$ cat config.mk
export PLATFORM = asap7
export DESIGN_NAME = dro_reader
export DESIGN_NICKNAME = d
export VERILOG_FILES = /design/src/rtl/dro_reader.sv
export SDC_FILE = /design/constraint.sdc
export NUM_CORES = 1
export LEC_CHECK = 0
export BUFFER_PORTS_ARGS = -buffer_cell BUFx4_ASAP7_75t_R
export CAP_MARGIN = 20
export CORE_ASPECT_RATIO = 2
export CORE_MARGIN = 0.75
export CORE_UTILIZATION = 35
export CORNER = WC
export DETAILED_ROUTE_END_ITERATION = 6
export PLACE_DENSITY = 0.53
export SLEW_MARGIN = 20
export SYNTH_ARGS = -nofsm -noshare
export SYNTH_HDL_FRONTEND = slang
export SYNTH_SLANG_ARGS = --single-unit
$ cat constraint.sdc
# times in ps, capacitances in fF
create_clock -name clk -period 540 [get_ports clk]
set_input_delay 27 -clock clk [delete_from_list [all_inputs] [get_ports clk]]
set_output_delay 27 -clock clk [all_outputs]
set_load 2 [all_outputs]
$ cat src/rtl/dro_reader.sv
// Caliper-style DRO frame receiver: synchronises the clock/data pins and waits for an inter-frame gap
// before capturing a timestamped frame, which it presents on a valid/ready interface.
// Optional define DRO_DECODE_EN adds the sign/magnitude position and unit-flag decode.
module dro_reader #(
  parameter int unsigned NBITS       = 24,
  parameter int unsigned GAP_CYCLES  = 4800,
  parameter int unsigned TIMEOUT_CYC = 2400
) (
  input  logic             clk,
  input  logic             rst,
  input  logic [31:0]      systime,
  input  logic             dro_clk,
  input  logic             dro_do,
  output logic [NBITS-1:0] frame_data,
  output logic [31:0]      frame_time,
  output logic             frame_valid,
  input  logic             frame_ready,
  output logic             overrun,
  output logic [7:0]       timeout_cnt,
  input  logic             err_clr,
  output logic [20:0]      pos,
  output logic             inch
);

  localparam int unsigned CNT_MAX = (GAP_CYCLES > TIMEOUT_CYC) ? GAP_CYCLES : TIMEOUT_CYC;
  localparam int unsigned CNT_W   = $clog2(CNT_MAX + 1);
  localparam int unsigned BIT_W   = $clog2(NBITS + 1);

  typedef enum logic [1:0] {
    ST_IDLE  = 2'd0,
    ST_ARMED = 2'd1,
    ST_RECV  = 2'd2,
    ST_DONE  = 2'd3
  } state_t;

  // Pin synchronisers; clk_prev_q is the previous synchronised clock for edge detection
  logic clk_meta_q, clk_meta_d;
  logic clk_sync_q, clk_sync_d;
  logic clk_prev_q, clk_prev_d;
  logic do_meta_q, do_meta_d;
  logic do_sync_q, do_sync_d;

  state_t             state_q, state_d;
  logic [CNT_W-1:0]   cnt_q, cnt_d;
  logic [BIT_W-1:0]   bitcnt_q, bitcnt_d;
  logic [NBITS-1:0]   shift_q, shift_d;
  logic [31:0]        start_time_q, start_time_d;

  logic [NBITS-1:0]   frame_data_q, frame_data_d;
  logic [31:0]        frame_time_q, frame_time_d;
  logic               frame_valid_q, frame_valid_d;
  logic               overrun_q, overrun_d;
  logic [7:0]         timeout_cnt_q, timeout_cnt_d;

  logic               fall_c;
  logic               load_c;
  logic               timeout_c;
  logic               xfer_c;

  always_comb begin
    clk_meta_d = dro_clk;
    clk_sync_d = clk_meta_q;
    clk_prev_d = clk_sync_q;
    do_meta_d  = dro_do;
    do_sync_d  = do_meta_q;
  end

  assign fall_c = clk_prev_q & ~clk_sync_q;

  // Frame capture FSM; one counter serves as gap counter in IDLE and idle timer in RECV
  always_comb begin
    state_d      = state_q;
    cnt_d        = cnt_q;
    bitcnt_d     = bitcnt_q;
    shift_d      = shift_q;
    start_time_d = start_time_q;
    load_c       = 1'b0;
    timeout_c    = 1'b0;
    case (state_q)
      ST_IDLE: begin
        if (cnt_q == CNT_W'(GAP_CYCLES)) begin
          state_d = ST_ARMED;
        end else if (clk_sync_q) begin
          cnt_d = cnt_q + CNT_W'(1);
        end else begin
          cnt_d = '0;
        end
      end
      ST_ARMED: begin
        if (fall_c) begin
          state_d      = ST_RECV;
          start_time_d = systime;
          shift_d      = {do_sync_q, shift_q[NBITS-1:1]};
          bitcnt_d     = BIT_W'(1);
          cnt_d        = '0;
        end
      end
      ST_RECV: begin
        if (fall_c) begin
          shift_d  = {do_sync_q, shift_q[NBITS-1:1]};
          bitcnt_d = bitcnt_q + BIT_W'(1);
          cnt_d    = '0;
          if (bitcnt_q + BIT_W'(1) == BIT_W'(NBITS)) begin
            state_d = ST_DONE;
          end
        end else if (cnt_q == CNT_W'(TIMEOUT_CYC)) begin
          state_d   = ST_IDLE;
          cnt_d     = '0;
          timeout_c = 1'b1;
        end else begin
          cnt_d = cnt_q + CNT_W'(1);
        end
      end
      ST_DONE: begin
        load_c  = 1'b1;
        state_d = ST_IDLE;
        cnt_d   = '0;
      end
      default: begin
        state_d = ST_IDLE;
        cnt_d   = '0;
      end
    endcase
  end

  // Output registers: a new load overwrites; set events win over err_clr
  always_comb begin
    frame_data_d  = frame_data_q;
    frame_time_d  = frame_time_q;
    frame_valid_d = frame_valid_q;
    overrun_d     = overrun_q;
    timeout_cnt_d = timeout_cnt_q;
    xfer_c        = frame_valid_q & frame_ready;
    if (xfer_c) begin
      frame_valid_d = 1'b0;
    end
    if (load_c) begin
      frame_valid_d = 1'b1;
      frame_data_d  = shift_q;
      frame_time_d  = start_time_q;
    end
    if (load_c && frame_valid_q && !frame_ready) begin
      overrun_d = 1'b1;
    end else if (err_clr) begin
      overrun_d = 1'b0;
    end
    if (timeout_c) begin
      if (timeout_cnt_q != 8'hFF) begin
        timeout_cnt_d = timeout_cnt_q + 8'd1;
      end
    end else if (err_clr) begin
      timeout_cnt_d = 8'd0;
    end
  end

  always_ff @(posedge clk) begin
    if (rst) begin
      clk_meta_q    <= 1'b1;
      clk_sync_q    <= 1'b1;
      clk_prev_q    <= 1'b1;
      do_meta_q     <= 1'b0;
      do_sync_q     <= 1'b0;
      state_q       <= ST_IDLE;
      cnt_q         <= '0;
      bitcnt_q      <= '0;
      shift_q       <= '0;
      start_time_q  <= '0;
      frame_data_q  <= '0;
      frame_time_q  <= '0;
      frame_valid_q <= 1'b0;
      overrun_q     <= 1'b0;
      timeout_cnt_q <= 8'd0;
    end else begin
      clk_meta_q    <= clk_meta_d;
      clk_sync_q    <= clk_sync_d;
      clk_prev_q    <= clk_prev_d;
      do_meta_q     <= do_meta_d;
      do_sync_q     <= do_sync_d;
      state_q       <= state_d;
      cnt_q         <= cnt_d;
      bitcnt_q      <= bitcnt_d;
      shift_q       <= shift_d;
      start_time_q  <= start_time_d;
      frame_data_q  <= frame_data_d;
      frame_time_q  <= frame_time_d;
      frame_valid_q <= frame_valid_d;
      overrun_q     <= overrun_d;
      timeout_cnt_q <= timeout_cnt_d;
    end
  end

  assign frame_data  = frame_data_q;
  assign frame_time  = frame_time_q;
  assign frame_valid = frame_valid_q;
  assign overrun     = overrun_q;
  assign timeout_cnt = timeout_cnt_q;

`ifdef DRO_DECODE_EN
  // Sign-magnitude to two's complement, captured with the frame
  logic [20:0] pos_q, pos_d;
  logic        inch_q, inch_d;
  logic [20:0] mag_c;

  always_comb begin
    mag_c  = {1'b0, shift_q[19:0]};
    pos_d  = pos_q;
    inch_d = inch_q;
    if (load_c) begin
      pos_d  = shift_q[20] ? (21'd0 - mag_c) : mag_c;
      inch_d = shift_q[23];
    end
  end

  always_ff @(posedge clk) begin
    if (rst) begin
      pos_q  <= '0;
      inch_q <= 1'b0;
    end else begin
      pos_q  <= pos_d;
      inch_q <= inch_d;
    end
  end

  assign pos  = pos_q;
  assign inch = inch_q;
`else
  assign pos  = '0;
  assign inch = 1'b0;
`endif

endmodule
======== Word-level counts from Yosys, hierarchy flattened ========
Index checks and enable logic that the tools add are counted.
word-level totals
  register bits ........................... 147
operators by class
  add/subtract/negate cells ............... 3
  equality and inequality tests ........... 14
  mux-type cells .......................... 26
  bitwise operators ....................... 3
  reduce and logical (&&, ||, !) cells .... 15
operators with widths
  operator                                               count
  2-to-1 mux 13 bit                                      5
  one-hot mux 13 bit (4 select lines)                    1
  2-to-1 mux 8 bit                                       3
  adder 13 x 1 -> 13 bit, second input constant          1
  equality test 13 x 12 -> 1 bit, second input constant  1
  equality test 13 bit, second input constant            1
  2-to-1 mux 2 bit                                       5
  2-to-1 mux 5 bit                                       2
  one-hot mux 5 bit (2 select lines)                     1
  adder 8 x 1 -> 8 bit, second input constant            1
  2-to-1 mux 1 bit                                       8
  inequality test 2 bit, second input constant           4
  inequality test 8 bit, second input constant           1
  one-hot mux 2 bit (4 select lines)                     1
  AND reduction 2 bit                                    4
  nonzero test 2 bit                                     4
  inequality test 3 bit, second input constant           2
  adder 5 x 1 -> 5 bit, second input constant            1
  equality test 5 bit, second input constant             1
  equality test 2 bit, second input constant             2
  AND reduction 4 bit                                    1
  AND reduction 3 bit                                    1
  bitwise AND 1 bit                                      2
  equality test 2 x 1 -> 1 bit, second input constant    1
  other kinds (6)                                        7

======== Longest topological paths before layout ========
Gate-level depths: netlist of the first run.
  depth in word-level cells ............... 6
  depth in mapped cells ................... 9
  gate-level depth less buffers ........... 5

======== Worst setup path before layout of the first run ========
OpenSTA, ideal clock, no wires.
  path type ............................... register to register
  from .................................... register clk_sync_q, in the netlist clk_prev_d
  to ...................................... register shift_q[10]
  arrival time ............................ 402.0 ps
  data required time ...................... 512.4 ps
  path slack .............................. 110.5 ps
  cell stages (with the launch flop) ...... 8
  cell sequence ........................... DFFHQNx1 -> INVx5 -> OR4x2 -> AND2x4 -> BUFx3 -> NAND2x1 -> OA211x2 -> BUFx2
on the way
  longest elaborated chain between the ends .. 3
ends and longest elaborated chain
  item                           line  text
  from (decl)                    38    logic clk_sync_q, clk_sync_d;
  from (signal assigned)         175   clk_sync_q <= clk_sync_d;
  inverter 1 bit                 68    assign fall_c = clk_prev_q & ~clk_sync_q;
  bitwise AND 1 bit              68
  AND reduction 2 bit (no line)  --
  to (signal assigned)           182   shift_q <= shift_d;
  to (decl)                      46    logic [NBITS-1:0] shift_q, shift_d;
Every way passes these cells.
A chain may end at the register's enable or synchronous reset.

======== Worst setup path after layout of the first run ========
  from .................................... register state_q[0]
  to ...................................... register shift_q[19]
on the way
  longest elaborated chain between the ends .. 3
  elaborated cells on any way between the ends .. 4
ends and longest elaborated chain
  item                                                                 line  text
  from (decl)                                                          43    state_t state_q, state_d;
  from (signal assigned)                                               179   state_q <= state_d;
  equality test 2 bit or equality test 2 x 1 -> 1 bit (tied branches)  79    case (state_q)
  OR reduction 2 bit (no line) (*)                                     --
  AND reduction 2 bit (no line) (*)                                    --
Mark *: on every way between the ends. The rest lies on a longest branch, timed or not.

==> results of run 1 <==
-- state kept, by name, indices dropped and copies added (netlist names) --
signal,cells
bitcnt_q,5
overrun,1
shift_q,24
do_sync_q,1
clk_meta_q,1
frame_data,24
start_time_q,32
frame_time,32
timeout_cnt,8
frame_valid,1
clk_prev_q,1
cnt_q,13
clk_prev_d,1
state_q,2
do_meta_q,1
-- synthesized netlist by cell type (6+ instances only) --
master,instances,share of area
OR3x1,16,0.014
OAI21x1,7,0.0079
BUFx2,176,0.12
INVx1,100,0.042
NOR2x1,9,0.0076
NAND2x1,121,0.10
BUFx3,9,0.0076
OA211x2,128,0.14
AO21x1,6,0.0051
DFFHQNx1,147,0.41
AND2x2,7,0.0059
AND3x1,9,0.0076
OR4x1,16,0.016
AOI221x1,7,0.014
-- stage by stage --
step	instances	util
after global routing	1053	0.413
after CTS	1050	0.412
after floorplan	844	-
after global placement	948	0.366
final	1053	0.413
after detailed placement	948	0.366
-- layer usage --
layer / up-vias / global-route usage / routed length, um / part of all wire
M1: 2659 / - / - / -
M2: 3438 / 0.136 / 715 / 0.38
M3: 262 / 0.141 / 966 / 0.52
M4: 74 / 0.0233 / 125 / 0.067
M5: 0 / 0.0261 / 65 / 0.035
M6: 0 / 0 / 0 / 0
M7: - / 0 / 0 / 0
-- area by class of cell --
class / count / share of cell area
Clock buffer: 22 / 0.0579
Clock inverter: 10 / 0.00973
Inverter: 103 / 0.0389
Multi-Input combinational cell: 380 / 0.342
Sequential cell: 147 / 0.357
Tap cell: 178 / 0.0433
Tie cell: 22 / 0.00803
Timing Repair Buffer: 191 / 0.143
-- worst max-delay path: cells and delay by family (launching register included) --
kind | cells | cell delay, ps
and+or+nand+nor | 3 | 209
DFF | 1 | 134
AOI/OAI and AO/OA | 1 | 60
buffers and inverters | 1 | 26
-- placed cells by master (no fill, tap or decap), types with 16 or more instances in the layout --
cell and n:
BUFx16f 16, BUFx2 81, BUFx4 103, DFFHQNx1 147
INVx1 99, NAND2x1 121, OA211x2 128, OR3x1 16
OR4x1 16, TIELOx1 22
-- power by group through the flow --
stage,Sequential (mW),Combinational (mW),Clock (mW)
finish,0.257,0.0242,0.347
global route,0.257,0.0256,0.362
CTS,0.257,0.0241,0.353
detailed placement,0.265,0.0174,0
global placement,0.265,0.0174,0
floorplan,0.265,0.0126,0
-- timing repair --
item | 4_1_cts | 5_1_grt
gates resized for setup | 0 | 0
endpoints found under the setup margin | 0 | 0
endpoints found under the hold margin | 48 | 3
hold buffers | 70 | 3
-- cell families (layout without fill, tap and decap cells) --
| logic type | after synthesis | after routing | synth area share |
|---|---|---|---|
| AO/OA/AOI/OAI | 172 | 172 | 0.208 |
| XOR/XNOR | 6 | 6 | 0.00973 |
| buffers and inverters | 295 | 326 | 0.189 |
| flip-flops | 147 | 147 | 0.415 |
| other | 1 | 22 | 0.000423 |
| AND/OR/NAND/NOR | 202 | 202 | 0.179 |
-- worst min-delay path by stage --
stage	from	to	slack, ps	cells past startpoint
6_report	systime[26]	start_time_q[26]$_SDFFE_PP0P_	4	3
3_3_place_gp	clk_meta_q$_SDFF_PP1_	clk_prev_d$_SDFF_PP1_	71	1
3_5_place_dp	clk_meta_q$_SDFF_PP1_	clk_prev_d$_SDFF_PP1_	71	1
4_1_cts	systime[28]	start_time_q[28]$_SDFFE_PP0P_	0.1	3
2_1_floorplan	rst	cnt_q[10]$_SDFFE_PP0P_	24	1
5_1_grt	systime[24]	start_time_q[24]$_SDFFE_PP0P_	0.02	3
==> metrics, run 1 <==
Seq/Total Area, Yosys=0.415; grt total ovfl=0; Max Clk Rate=2.21 GHz; drt first pass iters=4; Most used DFF post-synth=DFFHQNx1; slowest CP cell=DFFHQNx1; total power=0.628 mW; setup bufs post-CTS=0; worst vdd ir=2.49 mV; Critical Path Start Type=flop; WS Path Type=flop to flop; CP Max Fanout=24; area of the multi-input gates=41.0 sq um; RSZ-0062 raised after global routing=false; worst slew pin tran=204 ps; Pint=slightly below 0.5 mW; arrival time worst endpoint=553 ps; Syn Area/Cell=0.126 sq um; Synthesis Warnings=1; Initial Utilization=0.356; die height=approximately 26 um; Critical Path RT=640 ps; nets@finish=900; maximum root-to-sink buffer count=2; DIE AREA=352 sq um; Die Wd=13.7 um; FF-to-FF Start=state_q[0]$_SDFFE_PP0P_; Async S/R FF share, synth=0; vias in the first global route=6,077; synthesized cell area=103 sq um; dpl hpwl=1290 um; final instance area=120 sq um; sw frac=0.210; Post-Route WL=about 1900 um; Root Driver=BUFx8; Sequential Power Share=0.409; Core Box Area=approximately 290 sq um; initial drt markers=146; Area Overhead vs Synth=16.0%; FF-to-FF path depth=5; area occupied by registers=between 40 and 50 sq um; PortBufs=103; Setup crit end kind=flop; largest stage delay on the critical path=134 ps; routability cong.=around 0.52; Antenna diodes=0; Final Max Slew Viols=0; via count=approximately 6,400; Unique masters post-synth=43; Worst Setup EP=shift_q[19]$_SDFFE_PP0P_; clock period minus worst slack=~450 ps; Rows=89; worst min-delay path class=input port to flop; largest net degree at the start of global routing=63; Pwr per Cell Area=5240 nW/um^2; Leak Pwr=roughly 1800 nW; dpl cell area=between 100 and 150 sq um; pre-CTS setup slack=~87 ps; wire per inst=1.78 um; relative slew slack=0.362; via/cell ratio=6.11; final worst-path cycle share=0.839; post-route DRC violation count=0; first-pass GRT wire length=2960 um; final setup fails=0; crit-path cells=INVx5 -> OR4x2 -> NAND2x2 -> NAND2x1 -> OA211x2; Clk Latency, worst-skew pair=114 ps; WHS=4.30 ps; CTS Sinks=147; status=complete, no violations; Crit. Startpoint=state_q[0]$_SDFFE_PP0P_; CTS buffer count=17; clock transition at the registers of the reported paths=19 ps; Comb power frac=0.039; reg-to-reg endpoint=shift_q[19]$_SDFFE_PP0P_; IO Count=126; cells after synthesis=823; setup TNS=0 ps; Final ANT Viol Nets=0; Worst Skew=8.96 ps; Setup WS post-layout=86.7 ps; Final Hold Viols=0; CTS tree=done; H-Tree Depth=4; Clk pwr share=0.552; number of max-cap violations=0; r2r setup slk=87 ps; share of cells above drive strength 1=0.449; gr usage total=0.0672; # fillers=1,412; Net Sw Power=between 0.1 and 0.15 mW; Yosys reg bits=~150
Power figures use the tool's default switching activity.
==> run 2: changes to the inputs <==
Settings changed: ABC_AREA from default to 1, PLACE_DENSITY 0.53 to 0.55.
Clock period 540 ps to 390 ps, I/O delays scaled along.
==> metrics, run 2 <==
WHS=4.03 ps (was 4.30 ps); # fillers=1,456 (was 1,412); Antenna diodes=0 (unchanged); synth cell count leaders=OA21x2 (196), DFFHQNx1 (147), INVx1 (139) (was BUFx2 (176), DFFHQNx1 (147), OA211x2 (128)); IO Count=126 (unchanged); Final ANT Viol Nets=0 (unchanged); first-pass GRT wire length=3130 um (was 2960 um); Post-Route WL=1940 um (was 1870 um); Synth area leader=DFFHQNx1 (unchanged); final setup fails=0 (unchanged); adder-cell share of the synthesized area=0 (unchanged); cells after synthesis=780 (was 823); Seq/Total Area, Yosys=0.433 (was 0.415); Max Clk Rate=2.58 GHz (was 2.21 GHz); commonest non-fill, non-tap cell in the layout=OA21x2 (was DFFHQNx1); via count=6,709 (was 6,433); clock period minus worst slack=388 ps (was 453 ps); drt first pass iters=3 (was 4); compound-cell area share of the yosys netlist=0.291 (was 0.208); WS Path Type=flop to flop (unchanged); die height=25.3 um (was 25.8 um); largest family of logic cells by synthesized area=compound AO/OA/AOI/OAI gates (unchanged); Initial Utilization=0.355 (was 0.356); cell with the most instances after synthesis=OA21x2 (was BUFx2); relative slew slack=0.605 (was 0.362); most frequent cells in the layout=OA21x2 (196), DFFHQNx1 (147), INVx1 (137), BUFx2 (117), BUFx4 (103) (was DFFHQNx1 (147), OA211x2 (128), NAND2x1 (121), BUFx4 (103), INVx1 (99)); Rows=87 (was 89); nets@finish=1,043 (was 900); Syn Area/Cell=0.127 sq um (was 0.126 sq um); post-synth top area share=0.433 (was 0.415); CTS tree=done (unchanged); Clk Latency, worst-skew pair=113 ps (was 114 ps); Yosys reg bits=147 (unchanged); Unique masters post-synth=34 (was 43); Pwr per Cell Area=7150 nW/um^2 (was 5240 nW/um^2); routability cong.=0.520 (was 0.524); vias in the first global route=6,774 (was 6,077); post-synthesis xor/xnor area fraction=0.0146 (was 0.00973); status=complete, no violations (unchanged); CTS buffer count=17 (unchanged); grt total ovfl=0 (unchanged); Critical Path RT=475 ps (was 640 ps); Setup crit end kind=flop (unchanged); top post-synthesis cells by area=DFFHQNx1 (43%), OA21x2 (20%), INVx1 (6.1%) (was DFFHQNx1 (41%), OA211x2 (14%), BUFx2 (12%)); largest net degree at the start of global routing=38 (was 63); DIE AREA=339 sq um (was 352 sq um); dpl hpwl=1410 um (was 1290 um); via/cell ratio=5.63 (was 6.11); simple logic cell fraction of the synthesized area=0.136 (was 0.179); Root Driver=BUFx8 (unchanged); RSZ-0062 raised after global routing=true (was false); Core Box Area=279 sq um (was 291 sq um); final worst-path cycle share=0.995 (was 0.839); number of max-cap violations=0 (unchanged); Synthesis Warnings=1 (unchanged); Die Wd=13.4 um (was 13.7 um); worst min-delay path class=input port to flop (unchanged); H-Tree Depth=4 (unchanged); Most used DFF post-synth=DFFHQNx1 (unchanged); initial drt markers=43 (was 146); Final Max Slew Viols=0 (unchanged); Critical Path Start Type=flop (unchanged); area occupied by registers=42.9 sq um (unchanged); maximum root-to-sink buffer count=2 (unchanged); share of cells above drive strength 1=0.540 (was 0.449); largest stage delay on the critical path=104 ps (was 134 ps); CP Max Fanout=6 (was 24); Leak Pwr=2070 nW (was 1750 nW); Area Overhead vs Synth=32.3% (was 16.0%); Final Hold Viols=0 (unchanged); Worst Skew=9.03 ps (was 8.96 ps); arrival time worst endpoint=473 ps (was 553 ps); worst vdd ir=2.95 mV (was 2.49 mV); slowest CP cell=DFFHQNx1 (unchanged); Async S/R FF share, synth=0 (unchanged); final core utilization=0.469 (was 0.413); area of the multi-input gates=43.9 sq um (was 41.0 sq um); wire per inst=1.63 um (was 1.78 um); PortBufs=103 (unchanged); Top delay family on crit path=flip-flops (was simple AND/OR/NAND/NOR gates); CTS Sinks=147 (unchanged); gr usage total=0.0736 (was 0.0672); post-route DRC violation count=0 (unchanged); crit-path cells=BUFx3 -> NAND3x1 -> NOR2x1 -> AO21x2 -> NAND2x2 -> BUFx6f -> NAND2x1 -> AOI21x1 (was INVx5 -> OR4x2 -> NAND2x2 -> NAND2x1 -> OA211x2); synthesized cell area=99.0 sq um (was 103 sq um); clock transition at the registers of the reported paths=19 ps (about the same); WP buf/inv=2 (was 1); worst slew pin tran=126 ps (was 204 ps)
==> run 2: changes by cell type in the layout (fill, tap and decap cells not counted), moves of 15 or more <==
cell,previous run,this run
OA21x2,5,196
OA211x2,128,8
NAND2x1,121,47
INVx1,99,137
BUFx2,81,117
AOI21x1,3,35
OR4x1,16,0
OR3x1,16,1
==> run 2: layer usage <==
metal / global-route usage / up-vias / routed length [um]
M1: - / 2869 / -
M2: 0.130 / 3555 / 691
M3: 0.172 / 211 / 1090
M4: 0.0252 / 74 / 98
M5: 0.0262 / 0 / 64
M6: 0 / 0 / 0
M7: 0 / - / 0
==> run 2: logic make-up after synthesis <==
kind of cell / count (synthesis)
AOI/OAI and AO/OA: 275
xor gates and xnor gates: 9
other: 1
buffers and inverters: 221
DFF: 147
and+or+nand+nor: 127
==> run 2: tightest hold or removal path: stages <==
cell and delay (ps):
BUFx2 19, BUFx4 36, AOI21x1 31, OAI21x1 18, AOI21x1 13
==> run 2: area by class of cell <==
type                            instances  share of cell area
Clock buffer                           22              0.0530
Clock inverter                         10             0.00902
Inverter                              151              0.0530
Multi-Input combinational cell        411               0.335
Sequential cell                       147               0.327
Tap cell                              174              0.0387
Tie cell                               22             0.00735
Timing Repair Buffer                  255               0.177
==> run 2: power by group <==
part	internal [mW]	switching, mW
clock	0.314	0.167
sequential	0.363	0.00306
combinational	0.0425	0.0444
==> run 2: final timing paths <==
kind / from / slack, ps / endpoint / depth (start not counted)
worst min-delay path: err_clr / 4 / timeout_cnt[2]$_SDFFE_PP0P_ / 5
worst max register to register: cnt_q[12]$_SDFFE_PP0P_ / 2 / cnt_q[4]$_SDFFE_PP0P_ / 8
worst max-delay path: cnt_q[12]$_SDFFE_PP0P_ / 2 / cnt_q[4]$_SDFFE_PP0P_ / 8
worst min register to register: clk_meta_q$_SDFF_PP1_ / 62 / clk_prev_d$_SDFF_PP1_ / 1
==> run 2: through the flow <==
stage | area (sq um) | instances | power, mW | setup WS (ps) | TNS (ps)
final | 131 | 1192 | 0.936 | 1.76 | 0
after global routing | 131 | 1192 | 0.960 | -11.1 | -128
after CTS | 130 | 1184 | 0.942 | 0.367 | 0
after detailed placement | 116 | 1077 | 0.454 | -20.9 | -77.8
after global placement | 116 | 1077 | 0.454 | -21.4 | -49.0
after floorplan | 99.9 | 801 | 0.434 | 1.94 | 0
==> run 2: timing repair <==
item / in CTS / in global routing
gates resized for setup: 2 / 15
hold buffers: 72 / 4
setup endpoints to repair: 10 / 33
endpoints found under the hold margin: 53 / 4
pin swaps: 1 / 17
setup buffers: 3 / 4
